**src/rtl/game_pkg.sv**
```systemverilog
// Shared types and constants for the game-flow controller.
//   game_state_t : phase encoding; the value doubles as the VGA screen code.
//   SCREEN_W     : width of the screen selector.
//   LIVES_W      : width of the lives counter.
package game_pkg;

   localparam int SCREEN_W = 3;
   localparam int LIVES_W  = 3;

   typedef enum logic [SCREEN_W-1:0] {
      ST_TITLE       = 3'd0,
      ST_LOAD        = 3'd1,
      ST_PLAY        = 3'd2,
      ST_LEVEL_CLEAR = 3'd3,
      ST_LIFE_LOST   = 3'd4,
      ST_GAME_OVER   = 3'd5,
      ST_VICTORY     = 3'd6
   } game_state_t;

   function automatic int max_int(input int a, input int b);
      return (a > b) ? a : b;
   endfunction

endpackage

```
**src/rtl/game_sequencer_button_debouncer.sv**
```systemverilog
// button_debouncer: two-flop synchroniser, stability down-counter and
// press-edge pulse for an active-low pushbutton.
//   vga_clock   in  clock
//   reset       in  asynchronous, active-high
//   button_n    in  raw button, active-low, asynchronous
//   press_pulse out one-cycle pulse when a press is accepted
module button_debouncer #(
   parameter int DEBOUNCE_CYCLES = 250000
) (
   input  logic vga_clock,
   input  logic reset,
   input  logic button_n,
   output logic press_pulse
);

   localparam int CNT_W = (DEBOUNCE_CYCLES > 1) ? $clog2(DEBOUNCE_CYCLES) : 1;
   localparam logic [CNT_W-1:0] CNT_RELOAD = CNT_W'(DEBOUNCE_CYCLES - 1);

   logic             sync1_q, sync1_d;
   logic             sync2_q, sync2_d;
   logic             pressed_q, pressed_d;
   logic [CNT_W-1:0] cnt_q, cnt_d;
   logic             pulse_q, pulse_d;

   // The counter only runs while the synchronised level disagrees with the
   // accepted level; any bounce back reloads it, so acceptance needs
   // DEBOUNCE_CYCLES consecutive disagreeing samples.
   always_comb begin
      sync1_d   = button_n;
      sync2_d   = sync1_q;
      pressed_d = pressed_q;
      cnt_d     = CNT_RELOAD;
      pulse_d   = 1'b0;
      if (~sync2_q != pressed_q) begin
         if (cnt_q == '0) begin
            pressed_d = ~sync2_q;
            pulse_d   = ~sync2_q;
         end else begin
            cnt_d = cnt_q - 1'b1;
         end
      end
   end

   always_ff @(posedge vga_clock or posedge reset) begin
      if (reset) begin
         sync1_q   <= 1'b1;
         sync2_q   <= 1'b1;
         pressed_q <= 1'b0;
         cnt_q     <= CNT_RELOAD;
         pulse_q   <= 1'b0;
      end else begin
         sync1_q   <= sync1_d;
         sync2_q   <= sync2_d;
         pressed_q <= pressed_d;
         cnt_q     <= cnt_d;
         pulse_q   <= pulse_d;
      end
   end

   assign press_pulse = pulse_q;

endmodule

```
**src/rtl/game_sequencer.sv**
```systemverilog
// game_sequencer: game-flow controller downstream of the level blocks.
// Sequences title, level load, play, level-clear / life-lost banners,
// game-over and victory; all outputs registered.
//   vga_clock     in  sole clock
//   reset         in  asynchronous, active-high
//   start_button  in  raw pushbutton, active-low
//   level_win     in  win flag from active level
//   level_lose    in  lose flag from active level
//   level_reset_n out active-low level reset (high only in PLAY)
//   level_select  out active level index
//   lives         out remaining lives
//   screen        out state encoding for the VGA mux
//   banner_active out high in LEVEL_CLEAR and LIFE_LOST
// Build option GAME_SEQUENCER_LIVES_EN: when defined, lives are counted;
// otherwise lives reads 0 and any lost life ends the game.
//
// state       | meaning
// TITLE       | menu, waiting for start press
// LOAD        | level held in reset for LOAD_CYCLES
// PLAY        | level running; first cycle ignores win/lose
// LEVEL_CLEAR | banner, then next level or victory
// LIFE_LOST   | banner, then retry level or game over
// GAME_OVER   | waiting for start press
// VICTORY     | waiting for start press
module game_sequencer
   import game_pkg::*;
#(
   parameter int NUM_LEVELS      = 3,
   parameter int START_LIVES     = 3,
   parameter int BANNER_CYCLES   = 50000000,
   parameter int LOAD_CYCLES     = 4,
   parameter int DEBOUNCE_CYCLES = 250000,
   localparam int LS_W = (NUM_LEVELS > 1) ? $clog2(NUM_LEVELS) : 1
) (
   input  logic                vga_clock,
   input  logic                reset,
   input  logic                start_button,
   input  logic                level_win,
   input  logic                level_lose,
   output logic                level_reset_n,
   output logic [LS_W-1:0]     level_select,
   output logic [LIVES_W-1:0]  lives,
   output logic [SCREEN_W-1:0] screen,
   output logic                banner_active
);

   // One counter times both LOAD and the banners; it is cleared on every
   // state entry, which also marks the PLAY guard cycle (count 0).
   localparam int CNT_MAX_I = max_int(BANNER_CYCLES, LOAD_CYCLES);
   localparam int CNT_W     = $clog2(CNT_MAX_I + 1);
   localparam logic [CNT_W-1:0] CNT_MAX     = CNT_W'(CNT_MAX_I);
   localparam logic [CNT_W-1:0] BANNER_LAST = CNT_W'(BANNER_CYCLES - 1);
   localparam logic [CNT_W-1:0] LOAD_LAST   = CNT_W'(LOAD_CYCLES - 1);
   localparam logic [LS_W-1:0]  LAST_LEVEL  = LS_W'(NUM_LEVELS - 1);

   game_state_t      state_q, state_d;
   logic [LS_W-1:0]  sel_q, sel_d;
   logic [CNT_W-1:0] cnt_q, cnt_d;
   logic             rst_n_q, rst_n_d;
   logic             banner_q, banner_d;
   logic             start_pulse;

`ifdef GAME_SEQUENCER_LIVES_EN
   localparam logic [LIVES_W-1:0] LIVES_INIT = LIVES_W'(START_LIVES);
   logic [LIVES_W-1:0] lives_q, lives_d;
`endif

   button_debouncer #(
      .DEBOUNCE_CYCLES(DEBOUNCE_CYCLES)
   ) u_debouncer (
      .vga_clock  (vga_clock),
      .reset      (reset),
      .button_n   (start_button),
      .press_pulse(start_pulse)
   );

   always_comb begin
      state_d = state_q;
      sel_d   = sel_q;
      cnt_d   = (cnt_q == CNT_MAX) ? cnt_q : cnt_q + 1'b1;
`ifdef GAME_SEQUENCER_LIVES_EN
      lives_d = lives_q;
`endif
      case (state_q)
         ST_TITLE: begin
            if (start_pulse) begin
               sel_d   = '0;
`ifdef GAME_SEQUENCER_LIVES_EN
               lives_d = LIVES_INIT;
`endif
               state_d = ST_LOAD;
            end
         end
         ST_LOAD: begin
            if (cnt_q >= LOAD_LAST) state_d = ST_PLAY;
         end
         ST_PLAY: begin
            if (cnt_q != '0) begin
               if (level_win)       state_d = ST_LEVEL_CLEAR;
               else if (level_lose) state_d = ST_LIFE_LOST;
            end
         end
         ST_LEVEL_CLEAR: begin
            if (cnt_q >= BANNER_LAST) begin
               if (sel_q == LAST_LEVEL) begin
                  state_d = ST_VICTORY;
               end else begin
                  sel_d   = sel_q + 1'b1;
                  state_d = ST_LOAD;
               end
            end
         end
         ST_LIFE_LOST: begin
            if (cnt_q >= BANNER_LAST) begin
`ifdef GAME_SEQUENCER_LIVES_EN
               if (lives_q <= LIVES_W'(1)) begin
                  lives_d = '0;
                  state_d = ST_GAME_OVER;
               end else begin
                  lives_d = lives_q - 1'b1;
                  state_d = ST_LOAD;
               end
`else
               state_d = ST_GAME_OVER;
`endif
            end
         end
         ST_GAME_OVER, ST_VICTORY: begin
            if (start_pulse) state_d = ST_TITLE;
         end
         default: state_d = ST_TITLE;
      endcase
      if (state_d != state_q) cnt_d = '0;
      // Outputs are registered from the next state so they change on the
      // same edge as screen.
      rst_n_d  = (state_d == ST_PLAY);
      banner_d = (state_d == ST_LEVEL_CLEAR) || (state_d == ST_LIFE_LOST);
   end

   always_ff @(posedge vga_clock or posedge reset) begin
      if (reset) begin
         state_q  <= ST_TITLE;
         sel_q    <= '0;
         cnt_q    <= '0;
         rst_n_q  <= 1'b0;
         banner_q <= 1'b0;
      end else begin
         state_q  <= state_d;
         sel_q    <= sel_d;
         cnt_q    <= cnt_d;
         rst_n_q  <= rst_n_d;
         banner_q <= banner_d;
      end
   end

`ifdef GAME_SEQUENCER_LIVES_EN
   always_ff @(posedge vga_clock or posedge reset) begin
      if (reset) lives_q <= LIVES_INIT;
      else       lives_q <= lives_d;
   end
   assign lives = lives_q;
`else
   assign lives = '0;
`endif

   assign level_reset_n = rst_n_q;
   assign level_select  = sel_q;
   assign screen        = state_q;
   assign banner_active = banner_q;

endmodule

```
**config.mk**
```make
export PLATFORM = asap7
export DESIGN_NAME = game_sequencer
export DESIGN_NICKNAME = d
export VERILOG_FILES = /design/src/rtl/game_pkg.sv /design/src/rtl/game_sequencer_button_debouncer.sv /design/src/rtl/game_sequencer.sv
export SDC_FILE = /design/constraint.sdc
export NUM_CORES = 1
export LEC_CHECK = 0
export ABC_AREA = 0
export BUFFER_PORTS_ARGS = -buffer_cell BUFx2_ASAP7_75t_R
export CORE_MARGIN = 3
export CORE_UTILIZATION = 34
export CORNER = BC
export CTS_BUF_LIST = BUFx8_ASAP7_75t_R BUFx16f_ASAP7_75t_R
export DETAILED_ROUTE_END_ITERATION = 8
export GPL_TIMING_DRIVEN = 1
export PLACE_DENSITY_LB_ADDON = 0.05
export SLEW_MARGIN = 20
export SYNTH_ARGS = -nofsm -noshare
export SYNTH_HDL_FRONTEND = slang
export SYNTH_SLANG_ARGS = --single-unit
```
**constraint.sdc**
```tcl
# times in ps, capacitances in fF
create_clock -name vga_clock -period 320 [get_ports vga_clock]
set_input_delay 64 -clock vga_clock [delete_from_list [all_inputs] [get_ports vga_clock]]
set_output_delay 64 -clock vga_clock [all_outputs]
set_load 0.5 [all_outputs]
```
**asap7_excerpts/config.mk**
```make
# Some lines of asap7/config.mk
# A value set with ?= is a default, which the design's own settings replace.
export DONT_USE_CELLS          = *x1p*_ASAP7* *xp*_ASAP7*
export DONT_USE_CELLS          += SDF* ICG*
export IO_PLACER_H             ?= M4
export IO_PLACER_V             ?= M5
export MIN_ROUTING_LAYER       ?= M2
export MIN_CLK_ROUTING_LAYER   ?= M4
export MAX_ROUTING_LAYER       ?= M7
```
**asap7_excerpts/tech.lef**
```lef
# Some lines of asap7/lef/asap7_tech_1x_201209.lef
LAYER M2
  TYPE ROUTING ;
  DIRECTION HORIZONTAL ;
  WIDTH 0.018 ;
  PITCH 0.045 0.036 ;
END M2
LAYER M3
  TYPE ROUTING ;
  DIRECTION VERTICAL ;
  PITCH 0.036 ;
  WIDTH 0.018 ;
END M3
LAYER M4
  TYPE ROUTING ;
  DIRECTION HORIZONTAL ;
  PITCH 0.048 ;
  WIDTH 0.024 ;
END M4
LAYER M5
  TYPE ROUTING ;
  DIRECTION VERTICAL ;
  PITCH 0.048 ;
  WIDTH 0.024 ;
END M5
LAYER M6
  TYPE ROUTING ;
  DIRECTION HORIZONTAL ;
  PITCH 0.064 ;
  WIDTH 0.032 ;
END M6
LAYER M7
  TYPE ROUTING ;
  DIRECTION VERTICAL ;
  PITCH 0.064 ;
  WIDTH 0.032 ;
  TYPE ROUTING ;
  DIRECTION VERTICAL ;
END M7
# Some lines of asap7/lef/asap7sc7p5t_28_R_1x_220121a.lef
SITE asap7sc7p5t
  CLASS CORE ;
  SIZE 0.054 BY 0.270 ;
END asap7sc7p5t
```
**asap7_excerpts/setRC.tcl**
```tcl
# Some lines of asap7/setRC.tcl
# Resistance in kohm and capacitance in fF, per um of wire. Final timing uses extracted values instead.
set_layer_rc -layer M2 -resistance 4.62311E-02 -capacitance 1.84542E-01
set_layer_rc -layer M3 -resistance 3.63251E-02 -capacitance 1.53955E-01
set_layer_rc -layer M4 -resistance 2.03083E-02 -capacitance 1.89434E-01
set_layer_rc -layer M5 -resistance 1.93005E-02 -capacitance 1.71593E-01
set_layer_rc -layer M6 -resistance 1.18619E-02 -capacitance 1.76146E-01
set_layer_rc -layer M7 -resistance 1.25311E-02 -capacitance 1.47030E-01
set_wire_rc -signal -resistance 3.23151E-02 -capacitance 1.73323E-01
set_wire_rc -clock -resistance 5.13971E-02 -capacitance 1.44549E-01
```
**asap7_excerpts/cells.lib**
```liberty
/* Excerpt of the cell library that the flow read, with its values unchanged. It holds, for a
   selection of cell families, the type with the most instances after synthesis (run 1). Some cells
   of the worst setup path after synthesis (run 1) are included. Delay tables are given for some
   arcs of that path. Further tables are examples, with their first few index points only. Units and
   nominal conditions, the same in each file, are given once. Everything else is left out. */
/* asap7/lib/NLDM/asap7sc7p5t_INVBUF_RVT_FF_nldm_220122.lib.gz */
library (asap7sc7p5t_INVBUF_RVT_FF_nldm_211120) {
  delay_model : table_lookup;
  capacitive_load_unit (1,ff);
  leakage_power_unit : "1pW";
  time_unit : "1ps";
  voltage_unit : "1V";
  input_threshold_pct_fall : 50;
  input_threshold_pct_rise : 50;
  nom_temperature : 0;
  nom_voltage : 0.77;
  output_threshold_pct_fall : 50;
  output_threshold_pct_rise : 50;
  slew_lower_threshold_pct_fall : 10;
  slew_lower_threshold_pct_rise : 10;
  slew_upper_threshold_pct_fall : 90;
  slew_upper_threshold_pct_rise : 90;
  operating_conditions (PVT_0P77V_0C) {
    process : 1;
    temperature : 0;
    voltage : 0.77;
  }
  cell (INVx1_ASAP7_75t_R) {
    area : 0.04374;
    leakage_power () {
      value : 32.6162;
    }
    pin (Y) {
      direction : output;
      function : "!A";
      max_capacitance : 46.08;
    }
    pin (A) {
      direction : input;
      capacitance : 0.683716;
    }
  }
}
/* asap7/lib/NLDM/asap7sc7p5t_SIMPLE_RVT_FF_nldm_211120.lib.gz */
library (asap7sc7p5t_SIMPLE_RVT_FF_nldm_250407) {
  lu_table_template (delay_template_7x7) {
    variable_1 : input_net_transition;
    variable_2 : total_output_net_capacitance;
  }
  power_lut_template (power_template_7x7) {
    variable_1 : input_transition_time;
    variable_2 : total_output_net_capacitance;
  }
  cell (AND3x1_ASAP7_75t_R) {
    area : 0.08748;
    cell_leakage_power : 64.4823;
    leakage_power () {
      value : 64.4823;
    }
    pin (Y) {
      direction : output;
      function : "(A * B * C)";
      max_capacitance : 46.08;
      internal_power () {
        related_pin : "C";
        rise_power (power_template_7x7) {
          index_1 ("5, 10");
          index_2 ("0.72, 1.44, 2.88");
          values ( \
            "0.362125, 0.371959, 0.383826", \
            "0.351447, 0.361175, 0.373079" \
          );
        }
      }
    }
    pin (A) {
      direction : input;
      capacitance : 0.653322;
    }
    pin (B) {
      direction : input;
      capacitance : 0.612447;
    }
    pin (C) {
      direction : input;
      capacitance : 0.645417;
    }
  }
  cell (OR4x1_ASAP7_75t_R) {
    area : 0.10206;
    pin (Y) {
      direction : output;
      function : "(A) + (B) + (C) + (D)";
      max_capacitance : 46.08;
      timing () {
        related_pin : "C";
        timing_sense : positive_unate;
        timing_type : combinational;
        cell_fall (delay_template_7x7) {
          index_1 ("5, 10, 20, 40, 80, 160, 320");
          index_2 ("0.72, 1.44, 2.88, 5.76, 11.52, 23.04, 46.08");
          values ( \
            "25.011, 27.8934, 32.5978, 40.5182, 54.6336, 81.568, 134.871", \
            "25.9044, 28.7735, 33.4832, 41.4054, 55.5268, 82.4623, 135.765", \
            "27.6714, 30.5369, 35.2469, 43.1719, 57.2928, 84.2386, 137.544", \
            "30.6466, 33.6204, 38.3894, 46.3987, 60.5524, 87.5018, 140.802", \
            "35.292, 38.3431, 43.2666, 51.441, 65.8672, 92.9728, 146.29", \
            "43.4682, 46.7068, 51.8352, 60.2463, 74.8031, 102.075, 155.58", \
            "58.0273, 61.5575, 67.1063, 75.9418, 90.8791, 118.162, 171.656" \
          );
        }
      }
    }
    pin (A) {
      direction : input;
      capacitance : 0.65693;
    }
    pin (B) {
      direction : input;
      capacitance : 0.613645;
    }
    pin (C) {
      direction : input;
      capacitance : 0.612334;
    }
    pin (D) {
      direction : input;
      capacitance : 0.630443;
    }
  }
  cell (XOR2x2_ASAP7_75t_R) {
    area : 0.16038;
    pin (Y) {
      direction : output;
      function : "(A * !B) + (!A * B)";
      max_capacitance : 92.16;
      timing () {
        related_pin : "B";
        timing_sense : non_unate;
        timing_type : combinational;
        cell_rise (delay_template_7x7) {
          index_1 ("5, 10, 20, 40, 80, 160, 320");
          index_2 ("1.44, 2.88, 5.76, 11.52, 23.04, 46.08, 92.16");
          values ( \
            "23.7563, 26.3745, 30.8549, 38.8895, 54.2573, 84.6917, 145.422", \
            "25.3921, 28.0178, 32.4869, 40.5247, 55.8974, 86.3347, 147.082", \
            "28.3523, 30.9757, 35.4471, 43.4804, 58.8523, 89.293, 150.045", \
            "32.7811, 35.3928, 39.8584, 47.8967, 63.2699, 93.7107, 154.458", \
            "39.2371, 41.8523, 46.3264, 54.3679, 69.7531, 100.177, 160.907", \
            "48.7828, 51.403, 55.8866, 63.9474, 79.327, 109.777, 170.522", \
            "63.5591, 66.2051, 70.6985, 78.7952, 94.2042, 124.651, 185.44" \
          );
        }
      }
    }
    pin (A) {
      direction : input;
      capacitance : 0.995826;
    }
    pin (B) {
      direction : input;
      capacitance : 1.08174;
    }
  }
}
/* asap7/lib/NLDM/asap7sc7p5t_SEQ_RVT_FF_nldm_220123.lib */
library (asap7sc7p5t_SEQ_RVT_FF_nldm_220123) {
  power_lut_template (passive_power_template_7x1) {
    variable_1 : input_transition_time;
  }
  cell (DFFASRHQNx1_ASAP7_75t_R) {
    area : 0.37908;
    leakage_power () {
      value : 190.671;
    }
    pin (QN) {
      direction : output;
      function : "IQN";
      max_capacitance : 46.08;
    }
    pin (CLK) {
      direction : input;
      capacitance : 0.503152;
      internal_power () {
        when : "(!D * !RESETN * !SETN * !QN)";
        rise_power (passive_power_template_7x1) {
          index_1 ("5, 10, 20");
          values ( \
            "0.3345, 0.32966, 0.324972" \
          );
        }
      }
    }
    pin (D) {
      direction : input;
      capacitance : 0.623429;
    }
    pin (RESETN) {
      direction : input;
      capacitance : 0.802909;
    }
    pin (SETN) {
      direction : input;
      capacitance : 1.16446;
    }
    ff (IQN,IQNN) {
      clear : "!SETN";
      clocked_on : "CLK";
      next_state : "!D";
      preset : "!RESETN";
    }
  }
}
```
# Use of the excerpt's cells after synthesis (run 1)

Instances and area:

| cell type        | count | total area (µm²) |
|---|---|---|
| DFFASRHQNx1      | 55    | 20.849 |
| AND3x1           | 31    | 2.712 |
| INVx1            | 17    | 0.744 |
| XOR2x2           | 12    | 1.925 |
| OR4x1            | 8     | 0.816 |
| other types (31) | 156   | 16.475 |
| total            | 279   | 43.521 |

# Cell delays on the worst setup path before layout (run 1)

Ideal clock, no wire load.

Kind: reg-to-reg
Clock arrival at the launching flip-flop: 0.0 ps

Arcs:

| cell type   | pins      | transitions  | input transition (ps) | output load (fF) | cell delay (ps) |
|---|---|---|---|---|---|
| DFFASRHQNx1 | CLK -> QN | rise -> fall | 0.0                   | 3.85             | 48.5 |
| OR5x1       | D -> Y    | fall -> fall | 31.4                  | 0.69             | 35.1 |
| BUFx3       | A -> Y    | fall -> fall | 11.4                  | 5.22             | 18.0 |
| OR4x1       | C -> Y    | fall -> fall | 11.9                  | 1.33             | 28.7 |
| BUFx6f      | A -> Y    | fall -> fall | 13.6                  | 5.70             | 16.1 |
| OR4x2       | D -> Y    | fall -> fall | 8.4                   | 3.96             | 37.4 |
| OR4x2       | D -> Y    | fall -> fall | 18.9                  | 3.41             | 38.0 |
| OR4x1       | D -> Y    | fall -> fall | 17.5                  | 1.68             | 31.1 |
| XOR2x2      | B -> Y    | fall -> rise | 15.2                  | 1.09             | 26.3 |
| AND2x4      | B -> Y    | rise -> rise | 8.1                   | 0.62             | 13.0 |

Arrival: 292.0 ps
Required time: 305.5 ps
Setup slack: 13.4 ps

==> run_results.csv, run 1 <==
group,metric,value,unit
worst_hold_path,holdPathStages,1,
grt,top_usage_layer,"M2",
floorplanning,fp.dieW,17.31,µm
setup_path,critPathMaxFanout,5,
cells_and_area,antennaDiodeCount,0,
grt,grt_util_m3,0.06079,
clock_network,cts_tree,"done",
synth,ys_seq_elements,55,
synth,yosysSeqAreaShare,0.4791,
floorplanning,die_h,17.31,µm
sta,min_period,292.2,ps
route,drcViolationCount,0,
floorplanning,start_util,0.3483,
job,cap_violations,0,
sta,rsz0062_at_grt,"false",
setup_path,regToRegSetupSlack,28,ps
clock_network,cts_made_buffers,5,
clock_network,cts_max_path_buffers,2,
setup_path,worstSetupPathType,"register to register",
floorplanning,row_count,41,
floorplanning,io_pins,15,
setup_path,startpoint,"cnt_q[2]",
sta,final.setup.tns,0,ps
sta,finalHoldViolCount,0,
sta,finalCritPeriodShare,0.9131,
synth,yosysUniqueCellTypes,36,
synth,avgSynthCellArea,0.1560,µm²
setup_path,required,345,ps
clock_network,post_cts_resized,0,
setup_path,critPathCapture,"cnt_q[25]",
sta,setup_violations,0,
worst_hold_path,hold_class,"primary input to register",
clock_network,holdBufCountCts,0,
synth,yosysWarnings,1,
setup_path,worstPathArrival,317,ps
grt,grt_pass1_vias,2564,
sta,slew_headroom,0.6081,
cells_and_area,final_nets,357,
setup_path,reg2regPathDepth,7,
placed_design,place_congestion,0.5120,
sta,finClkSkew,2.815,ps
setup_path,worst_r2r_endpoint,"cnt_q[25]",
clock_network,cts-root-buf,"BUFx8",
grt,grt_usage,0.03237,
grt,grt.overflow.total,0,
route,drtAntennaViolNets,0,
route,drt_wl_total,775,µm
grt,grtUsagem2,0.07610,
setup_path,cp-end-kind,"register",
power_and_ir_drop,power_leakage,26.15,nW
cells_and_area,n_fill_cell,653,
synth,netlist_area,43.52,µm²
power_and_ir_drop,power,0.6323,mW
clock_network,clkLatencyLatePin,39,ps
synth,syn_inst,279,
cells_and_area,area_delta_synth_final,15.44,%
power_and_ir_drop,vdd.ir_drop.worst,4.656,mV
clock_network,cts_setup_buffers,0,
setup_path,cp-start-kind,"register",
grt,grt_max_degree,35,
setup_path,r2r_start,"cnt_q[2]",
sta,drv_slew,0,
clock_network,clkTransAtPathRegs,14,ps
route,vias,2761,
grt,grt_pass1_wl,1284,µm
power_and_ir_drop,power.density,12590,nW/µm²
placed_design,portBuffers,11,
status,status,"completed",
floorplanning,coreArea,124.9,µm²
grt,grt_use_m4,0.01162,
clock_network,cts.sinks,55,
clock_network,htree_levels,2,
route,wl_per_cell,1.782,µm
placed_design,dp_hpwl,577.8,µm
floorplanning,die_area,299.7,µm²
sta,worst_pin_slew,125.4,ps
route,first_iter_violations,116,
sta,max_freq,3422,MHz
route,first_pass_iters,2,
route,viasPerCell,6.347,
cells_and_area,drive_above_1_share,0.3343,
## cell usage after synthesis, drive strengths merged
cell / count / area, µm²
NOR2: 8 / 0.6998
OR4: 11 / 1.166
INV: 17 / 0.7436
AO222: 1 / 0.1750
OA21: 12 / 1.225
AOI211: 1 / 0.1750
XOR2: 12 / 1.925
NAND3: 1 / 0.1604
OA211: 3 / 0.3499
AND3: 31 / 2.712
OR5: 4 / 0.4666
NOR3: 1 / 0.1604
AND5: 6 / 0.6998
DFFASRHQN: 55 / 20.85
AND2: 21 / 1.895
OAI21: 10 / 1.166
OR2: 16 / 1.429
XNOR2: 13 / 2.085
AO21: 4 / 0.3499
OR3: 7 / 0.6998
OA31: 1 / 0.2187
TIEHI: 1 / 0.04374
MAJ: 1 / 0.1312
NAND2: 11 / 0.9623
AND4: 9 / 0.9331
OA22: 2 / 0.2916
TIELO: 1 / 0.04374
BUF: 13 / 1.064
AOI21: 6 / 0.6998
## per-stage QoR
| step | cells | worst slack [ps] | hold slack, ps | util | cell area (µm²) |
|---|---|---|---|---|---|
| 6_report | 435 | 27.80 | 24.09 | 0.4021 | 50.24 |
| 5_1_grt | 435 | 21.96 | 22.15 | 0.4021 | 50.24 |
| 4_1_cts | 435 | 29.35 | 22.38 | 0.4021 | 50.24 |
| 3_5_place_dp | 427 | 32.79 | 33.21 | 0.3940 | 49.22 |
| 3_3_place_gp | 427 | 33.54 | 32.84 | 0.3940 | 49.22 |
| 2_1_floorplan | 335 | 13.43 | 30.83 | - | 45.97 |
## layer usage
| layer | part of all wire | vias up | routed length, µm |
|---|---|---|---|
| M7 | 0 | - | 0 |
| M6 | 0 | 0 | 0 |
| M5 | 0.026 | 0 | 20 |
| M4 | 0.048 | 13 | 37 |
| M3 | 0.47 | 82 | 365 |
| M1 | - | 1053 | - |
| M2 | 0.45 | 1613 | 351 |
## layout make-up
cell class | instances | area, µm² | share of cell area
clock buffer | 5 | 0.8748 | 0.01741
clock inverter | 3 | 0.1458 | 0.002902
inverter | 17 | 0.7582 | 0.01509
multi-input combinational | 192 | 20.78 | 0.4135
sequential | 55 | 20.85 | 0.4150
tap | 82 | 2.391 | 0.04759
tie | 58 | 2.537 | 0.05049
timing repair buffer | 23 | 1.910 | 0.03802
## critical path, stage by stage, from the launching register on
cell         delay (ps)
DFFASRHQNx1          52
OR5x1                43
OR4x1                32
OR4x2                39
OR4x2                39
OR4x1                32
XOR2x2               27
AND2x4               13
## sequential cells by signal, summed over array words and instances, names as in the netlist
signal                   count
u_debouncer.cnt_q           18
level_reset_n                1
level_select                 2
u_debouncer.pressed_q        1
cnt_q                       26
banner_active                1
u_debouncer.sync2_q          1
u_debouncer.press_pulse      1
u_debouncer.sync1_q          1
screen                       3
## worst min-delay path by stage
stage,start,to,slack (ps)
floorplan,u_debouncer.sync1_q,u_debouncer.sync2_q,31
global placement,u_debouncer.sync1_q,u_debouncer.sync2_q,33
detailed placement,u_debouncer.sync1_q,u_debouncer.sync2_q,33
CTS,start_button,u_debouncer.sync1_q,22
global route,start_button,u_debouncer.sync1_q,22
finish,start_button,u_debouncer.sync1_q,24
## power by group
group	total, mW	switching [mW]	internal, mW	leakage, nW
Sequential	0.216	0.0187	0.198	5.90
Clock	0.157	0.0828	0.0737	0.826
Combinational	0.259	0.142	0.117	19.4
## logic make-up after synthesis
kind of cell | count (synthesis) | share of synthesized area
flops | 55 | 0.4791
simple gates | 126 | 0.2754
compound gates | 40 | 0.1069
xor+xnor | 25 | 0.09213
fa+ha+maj | 1 | 0.003015
buf+inv | 30 | 0.04154
other cells | 2 | 0.002010
## placed cells by master, fill, tap and decap left out, types with 8 or more instances in the layout
master and instances:
BUFx2 11, DFFASRHQNx1 55, AND2x2 20, OA21x2 12, AND3x1 31, NAND2x1 11, XNOR2x2 13, OR2x2 15
AND4x1 8, INVx1 18, TIEHIx1 55, XOR2x2 12, OAI21x1 10, NOR2x1 8, OR4x1 8, BUFx3 11
Note: power is estimated with default switching activity, not from simulation.
==> run 2: changes to the inputs <==
==> constraint.sdc (replaced) <==
# times in ps, capacitances in fF
create_clock -name vga_clock -period 360 [get_ports vga_clock]
set_input_delay 72 -clock vga_clock [delete_from_list [all_inputs] [get_ports vga_clock]]
set_output_delay 72 -clock vga_clock [all_outputs]
set_load 0.5 [all_outputs]
==> run 2 against run 1 <==
Effect of this change: die area did not move; maximum frequency fell by 8.3%; clock power fell by 11%; hold slack improved by 7.7 ps; critical endpoint is now cnt_q[15]; global-route usage fell by 0.10 points; register-to-register slack improved by 13 ps; utilization fell by 0.75 points; combinational power fell by 24%; first-iteration DRC count fell by 34%; routed wire length fell by 2.8%.
==> run_results.csv, run 2 (synthesis results as in run 1) <==
group,metric,value,unit
sta,final.setup.tns,0,ps
setup_path,worstPathArrival,352,ps
clock_network,cts_made_buffers,5,
route,wl_per_cell,1.772,µm
power_and_ir_drop,vdd.ir_drop.worst,7.151,mV
sta,slew_headroom,0.6077,
grt,grt.overflow.total,0,
power_and_ir_drop,power.density,10800,nW/µm²
floorplanning,die_h,17.31,µm
clock_network,cts.sinks,55,
clock_network,clkLatencyLatePin,39,ps
floorplanning,coreArea,124.9,µm²
cells_and_area,final_area,49.31,µm²
setup_path,cp-end-kind,"register",
cells_and_area,drive_above_1_share,0.3149,
grt,grt_pass1_vias,2456,
clock_network,clkTransAtPathRegs,15,ps
cells_and_area,layout_common_cells,"DFFASRHQNx1, TIEHIx1, AND3x1, AND2x2, INVx1",
setup_path,required,394,ps
sta,finalHoldViolCount,0,
cells_and_area,largest_reg_flops,26,
placed_design,place_congestion,0.5187,
setup_path,regToRegSetupSlack,41,ps
cells_and_area,area_delta_synth_final,13.30,%
cells_and_area,final_nets,347,
clock_network,cts_tree,"done",
setup_path,r2r_start,"cnt_q[3]",
power_and_ir_drop,power,0.5326,mW
worst_hold_path,holdPathStages,1,
setup_path,worst_r2r_endpoint,"cnt_q[15]",
grt,grt_pass1_wl,1231,µm
sta,setup_slack,41.27,ps
cells_and_area,instances_no_fill,425,
setup_path,reg2regPathDepth,7,
route,vias,2659,
setup_path,slowest_delay,54,ps
job,cap_violations,0,
floorplanning,io_pins,15,
worst_hold_path,holdPathEnd,"u_debouncer.sync1_q",
clock_network,htree_levels,2,
cells_and_area,antennaDiodeCount,0,
clock_network,cts_setup_buffers,0,
floorplanning,row_count,41,
setup_path,critPathMaxFanout,26,
clock_network,post_cts_resized,0,
sta,max_freq,3137,MHz
setup_path,crit_path_top_delay_cell,"DFFASRHQNx1",
route,viasPerCell,6.256,
setup_path,worstSetupPathType,"register to register",
worst_hold_path,hold_class,"primary input to register",
sta,rsz0062_at_grt,"false",
route,drt_wl_total,753,µm
sta,min_period,318.7,ps
sta,finalCritPeriodShare,0.8854,
status,status,"completed",
sta,drv_slew,0,
route,first_pass_iters,2,
route,drtAntennaViolNets,0,
placed_design,dpl_worst_slack,48.86,ps
power_and_ir_drop,power_leakage,24.98,nW
clock_network,holdBufCountCts,0,
placed_design,dp_hpwl,555,µm
sta,setup_violations,0,
sta,worst_pin_slew,125.5,ps
floorplanning,start_util,0.3483,
setup_path,cp-start-kind,"register",
route,first_iter_violations,76,
grt,grt_usage,0.03136,
setup_path,worstPathCellList,"OR5x1 -> OA31x2 -> OR4x1 -> AND3x1 -> OR4x1 -> OA211x2 -> OA211x2",
placed_design,portBuffers,11,
placed_design,dp_cells,417,
cells_and_area,regMostFlops,"cnt_q",
grt,grt_max_degree,35,
floorplanning,die_area,299.7,µm²
clock_network,cts_max_path_buffers,2,
route,drcViolationCount,0,
sta,finClkSkew,2.516,ps
placed_design,place_area,48.29,µm²
clock_network,cts-root-buf,"BUFx8",
worst_hold_path,holdCritStartpoint,"start_button",
floorplanning,fp.dieW,17.31,µm
-- run 2: changes by cell type in the layout (fill, tap and decap cells not counted), sizes merged --
cell  before  now
BUF       28   18
-- run 2: worst max path at each step --
stage	slack (ps)	to	startpoint	cells past startpoint
2_1_floorplan	53	cnt_q[25]	cnt_q[3]	9
6_report	41	cnt_q[15]	cnt_q[3]	7
4_1_cts	46	cnt_q[15]	cnt_q[3]	7
3_3_place_gp	50	cnt_q[15]	cnt_q[3]	7
5_1_grt	31	cnt_q[15]	cnt_q[3]	7
3_5_place_dp	49	cnt_q[15]	cnt_q[3]	7
-- run 2: through the flow --
step | util | hold slack (ps)
after floorplan | - | 30.83
after global placement | 0.3865 | 31.67
after detailed placement | 0.3865 | 31.96
after CTS | 0.3947 | 29.95
after global routing | 0.3947 | 29.24
final | 0.3947 | 31.78
-- run 2: final cells by class --
| type | count | area [µm²] |
|---|---|---|
| Timing Repair Buffer | 13 | 0.9769 |
| Fill cell | 661 | 75.63 |
| Sequential cell | 55 | 20.85 |
| Tie cell | 58 | 2.537 |
| Multi-Input combinational cell | 192 | 20.78 |
| Inverter | 17 | 0.7582 |
| Clock inverter | 3 | 0.1458 |
| Clock buffer | 5 | 0.8748 |
| Tap cell | 82 | 2.391 |
-- run 2: power breakdown --
group          internal (mW)  leakage, nW  total, mW  switching, mW
logic                 0.0801         18.2      0.196          0.116
registers              0.176         5.90      0.198         0.0217
clock network         0.0655        0.826      0.139         0.0740
-- run 2: worst max-delay path, delay by kind of cell (launching register included) --
kind | cells | cell delay [ps]
DFF | 1 | 54
AOI/OAI and AO/OA | 3 | 118
and+or+nand+nor | 4 | 131
-- run 2: routing by layer --
metal	vias to the layer above	routed length (µm)	track usage
M5	0	18	0.009489
M7	-	0	0
M4	14	38	0.01278
M6	0	0	0
M2	1544	322	0.06948
M3	68	373	0.06119
M1	1033	-	-
==> run 3: changes to the inputs <==
==> constraint.sdc (replaced) <==
# times in ps, capacitances in fF
create_clock -name vga_clock -period 360 [get_ports vga_clock]
set_input_delay 18 -clock vga_clock [delete_from_list [all_inputs] [get_ports vga_clock]]
set_output_delay 18 -clock vga_clock [all_outputs]
set_load 0.5 [all_outputs]
==> run 3 against run 2 <==
Effect of this change: count of clock-buffer cells in the layout increased by 2; via count increased by 0.26%; sequential power about the same; critical endpoint unchanged; largest cell class unchanged; largest power group unchanged.
==> run_results.csv, run 3 (synthesis results as in run 1) <==
group,metric,value,unit
status,status,"completed",
cells_and_area,drive_above_1_share,0.3198,
power_and_ir_drop,power.density,11210,nW/µm²
setup_path,slowest_delay,54,ps
floorplanning,die_h,17.31,µm
floorplanning,row_count,41,
power_and_ir_drop,vdd.ir_drop.worst,5.975,mV
worst_hold_path,hold_class,"primary input to register",
route,dr_wl_m4,38,µm
setup_path,cp-end-kind,"register",
route,vias,2666,
grt,grt.overflow.total,0,
sta,final.setup.tns,0,ps
setup_path,worstSetupPathType,"register to register",
setup_path,required,394,ps
route,first_iter_violations,86,
floorplanning,io_pins,15,
clock_network,clkTransAtPathRegs,14,ps
grt,grt_pass1_wl,1231,µm
grt,grt_pass1_vias,2465,
floorplanning,fp.dieW,17.31,µm
clock_network,cts.sinks,55,
setup_path,crit_path_top_delay_cell,"DFFASRHQNx1",
sta,min_period,317.3,ps
sta,finClkSkew,2.243,ps
power_and_ir_drop,power_leakage,25.25,nW
floorplanning,die_area,299.7,µm²
clock_network,cts_max_path_buffers,2,
clock_network,cts_tree,"done",
setup_path,critPathMaxFanout,26,
grt,grt_usage,0.03130,
cells_and_area,regMostFlops,"cnt_q",
worst_hold_path,holdPathStages,3,
sta,drv_slew,0,
route,wl_m2,323,µm
worst_hold_path,holdPathEnd,"u_debouncer.sync1_q",
setup_path,worstPathArrival,352,ps
cells_and_area,layout_common_cells,"DFFASRHQNx1, TIEHIx1, AND3x1, AND2x2, INVx1",
job,cap_violations,0,
route,wl_m3,371,µm
setup_path,reg2regPathDepth,7,
placed_design,portBuffers,11,
setup_path,cp-start-kind,"register",
sta,max_freq,3152,MHz
worst_hold_path,holdCritStartpoint,"start_button",
route,wl_per_cell,1.779,µm
sta,slew_headroom,0.3692,
route,viasPerCell,6.258,
floorplanning,start_util,0.3483,
cells_and_area,area_delta_synth_final,14.00,%
clock_network,cts-root-buf,"BUFx8",
setup_path,path_delay_family,"simple AND/OR/NAND/NOR gates",
cells_and_area,final_nets,348,
route,drcViolationCount,0,
placed_design,place_congestion,0.5198,
setup_path,worstPathCellList,"OR5x1 -> OA31x2 -> OR4x1 -> AND3x1 -> OR4x1 -> OA211x2 -> OA211x2",
placed_design,dp_hpwl,542.6,µm
setup_path,path_buf_inv,0,
setup_path,regToRegSetupSlack,43,ps
route,drtAntennaViolNets,0,
cells_and_area,antennaDiodeCount,0,
route,highest_layer,"M5",
grt,grt_max_degree,56,
clock_network,clkLatencyLatePin,39,ps
floorplanning,coreArea,124.9,µm²
clock_network,htree_levels,2,
sta,rsz0062_at_grt,"false",
setup_path,worst_r2r_endpoint,"cnt_q[15]",
sta,finalCritPeriodShare,0.8814,
sta,finalHoldViolCount,0,
clock_network,cts_made_buffers,5,
cells_and_area,largest_reg_flops,26,
route,first_pass_iters,4,
cells_and_area,utilization,0.3971,
sta,setup_violations,0,
sta,hold_ws,1.387,ps
setup_path,r2r_start,"cnt_q[3]",
route,drt_wl_total,758,µm
sta,worst_pin_slew,201.9,ps
-- run 3: cell types whose count changed in the layout (fill, tap and decap cells not counted) --
cell / before / now
INVx1: 18 / 17
BUFx3: 2 / 1
BUFx8: 5 / 7
BUFx2: 11 / 13
INVx2: 2 / 1
-- run 3: repair_timing --
action / CTS / global route
hold buffers: 2 / 0
setup buffers: 0 / 0
gates resized for setup: 0 / 0
hold endpoints to repair: 1 / 0
-- run 3: where the power goes --
part	switching (mW)	leakage [nW]	internal, mW
Clock	0.0751	1.08	0.0887
Combinational	0.115	18.3	0.0802
Sequential	0.0217	5.90	0.176
Total	0.212	25.3	0.345
-- run 3: worst max path at each step --
| stage | start | endpoint | slack (ps) | depth (start not counted) |
|---|---|---|---|---|
| floorplan | cnt_q[3] | cnt_q[25] | 53 | 9 |
| global placement | cnt_q[3] | cnt_q[15] | 51 | 7 |
| detailed placement | cnt_q[3] | cnt_q[15] | 49 | 7 |
| CTS | cnt_q[3] | cnt_q[15] | 47 | 7 |
| global route | cnt_q[3] | cnt_q[15] | 32 | 7 |
| finish | cnt_q[3] | cnt_q[15] | 43 | 7 |
-- run 3: cell type report --
type / count / area (µm²)
repair buffers: 14 / 1.035
clock inverters: 1 / 0.04374
tie cells: 58 / 2.537
inverters: 17 / 0.7582
well taps: 82 / 2.391
clock buffers: 7 / 1.225
multi-input cells: 192 / 20.78
flip-flops and latches: 55 / 20.85
fillers: 647 / 75.32
-- run 3: per-stage QoR --
stage | instance area (µm²) | total power, mW | instances | worst slack [ps]
2_1_floorplan | 45.97 | 0.3891 | 335 | 53.43
3_3_place_gp | 48.20 | 0.3994 | 416 | 50.69
3_5_place_dp | 48.20 | 0.3992 | 416 | 49.23
4_1_cts | 49.62 | 0.5652 | 426 | 46.59
5_1_grt | 49.62 | 0.5818 | 426 | 32.09
6_report | 49.62 | 0.5564 | 426 | 42.71
-- run 3: worst register-to-register path, stage delays in order, from the launching register on --
cell	delay (ps)
DFFASRHQNx1	54
OR5x1	53
OA31x2	24
OR4x1	30
AND3x1	21
OR4x1	28
OA211x2	49
OA211x2	56
-- run 3: per-layer routing --
| metal | global-route usage | vias up |
|---|---|---|
| M7 | 0 | - |
| M6 | 0 | 0 |
| M5 | 0.01292 | 0 |
| M4 | 0.009942 | 12 |
| M3 | 0.06010 | 73 |
| M2 | 0.06988 | 1546 |
| M1 | - | 1035 |
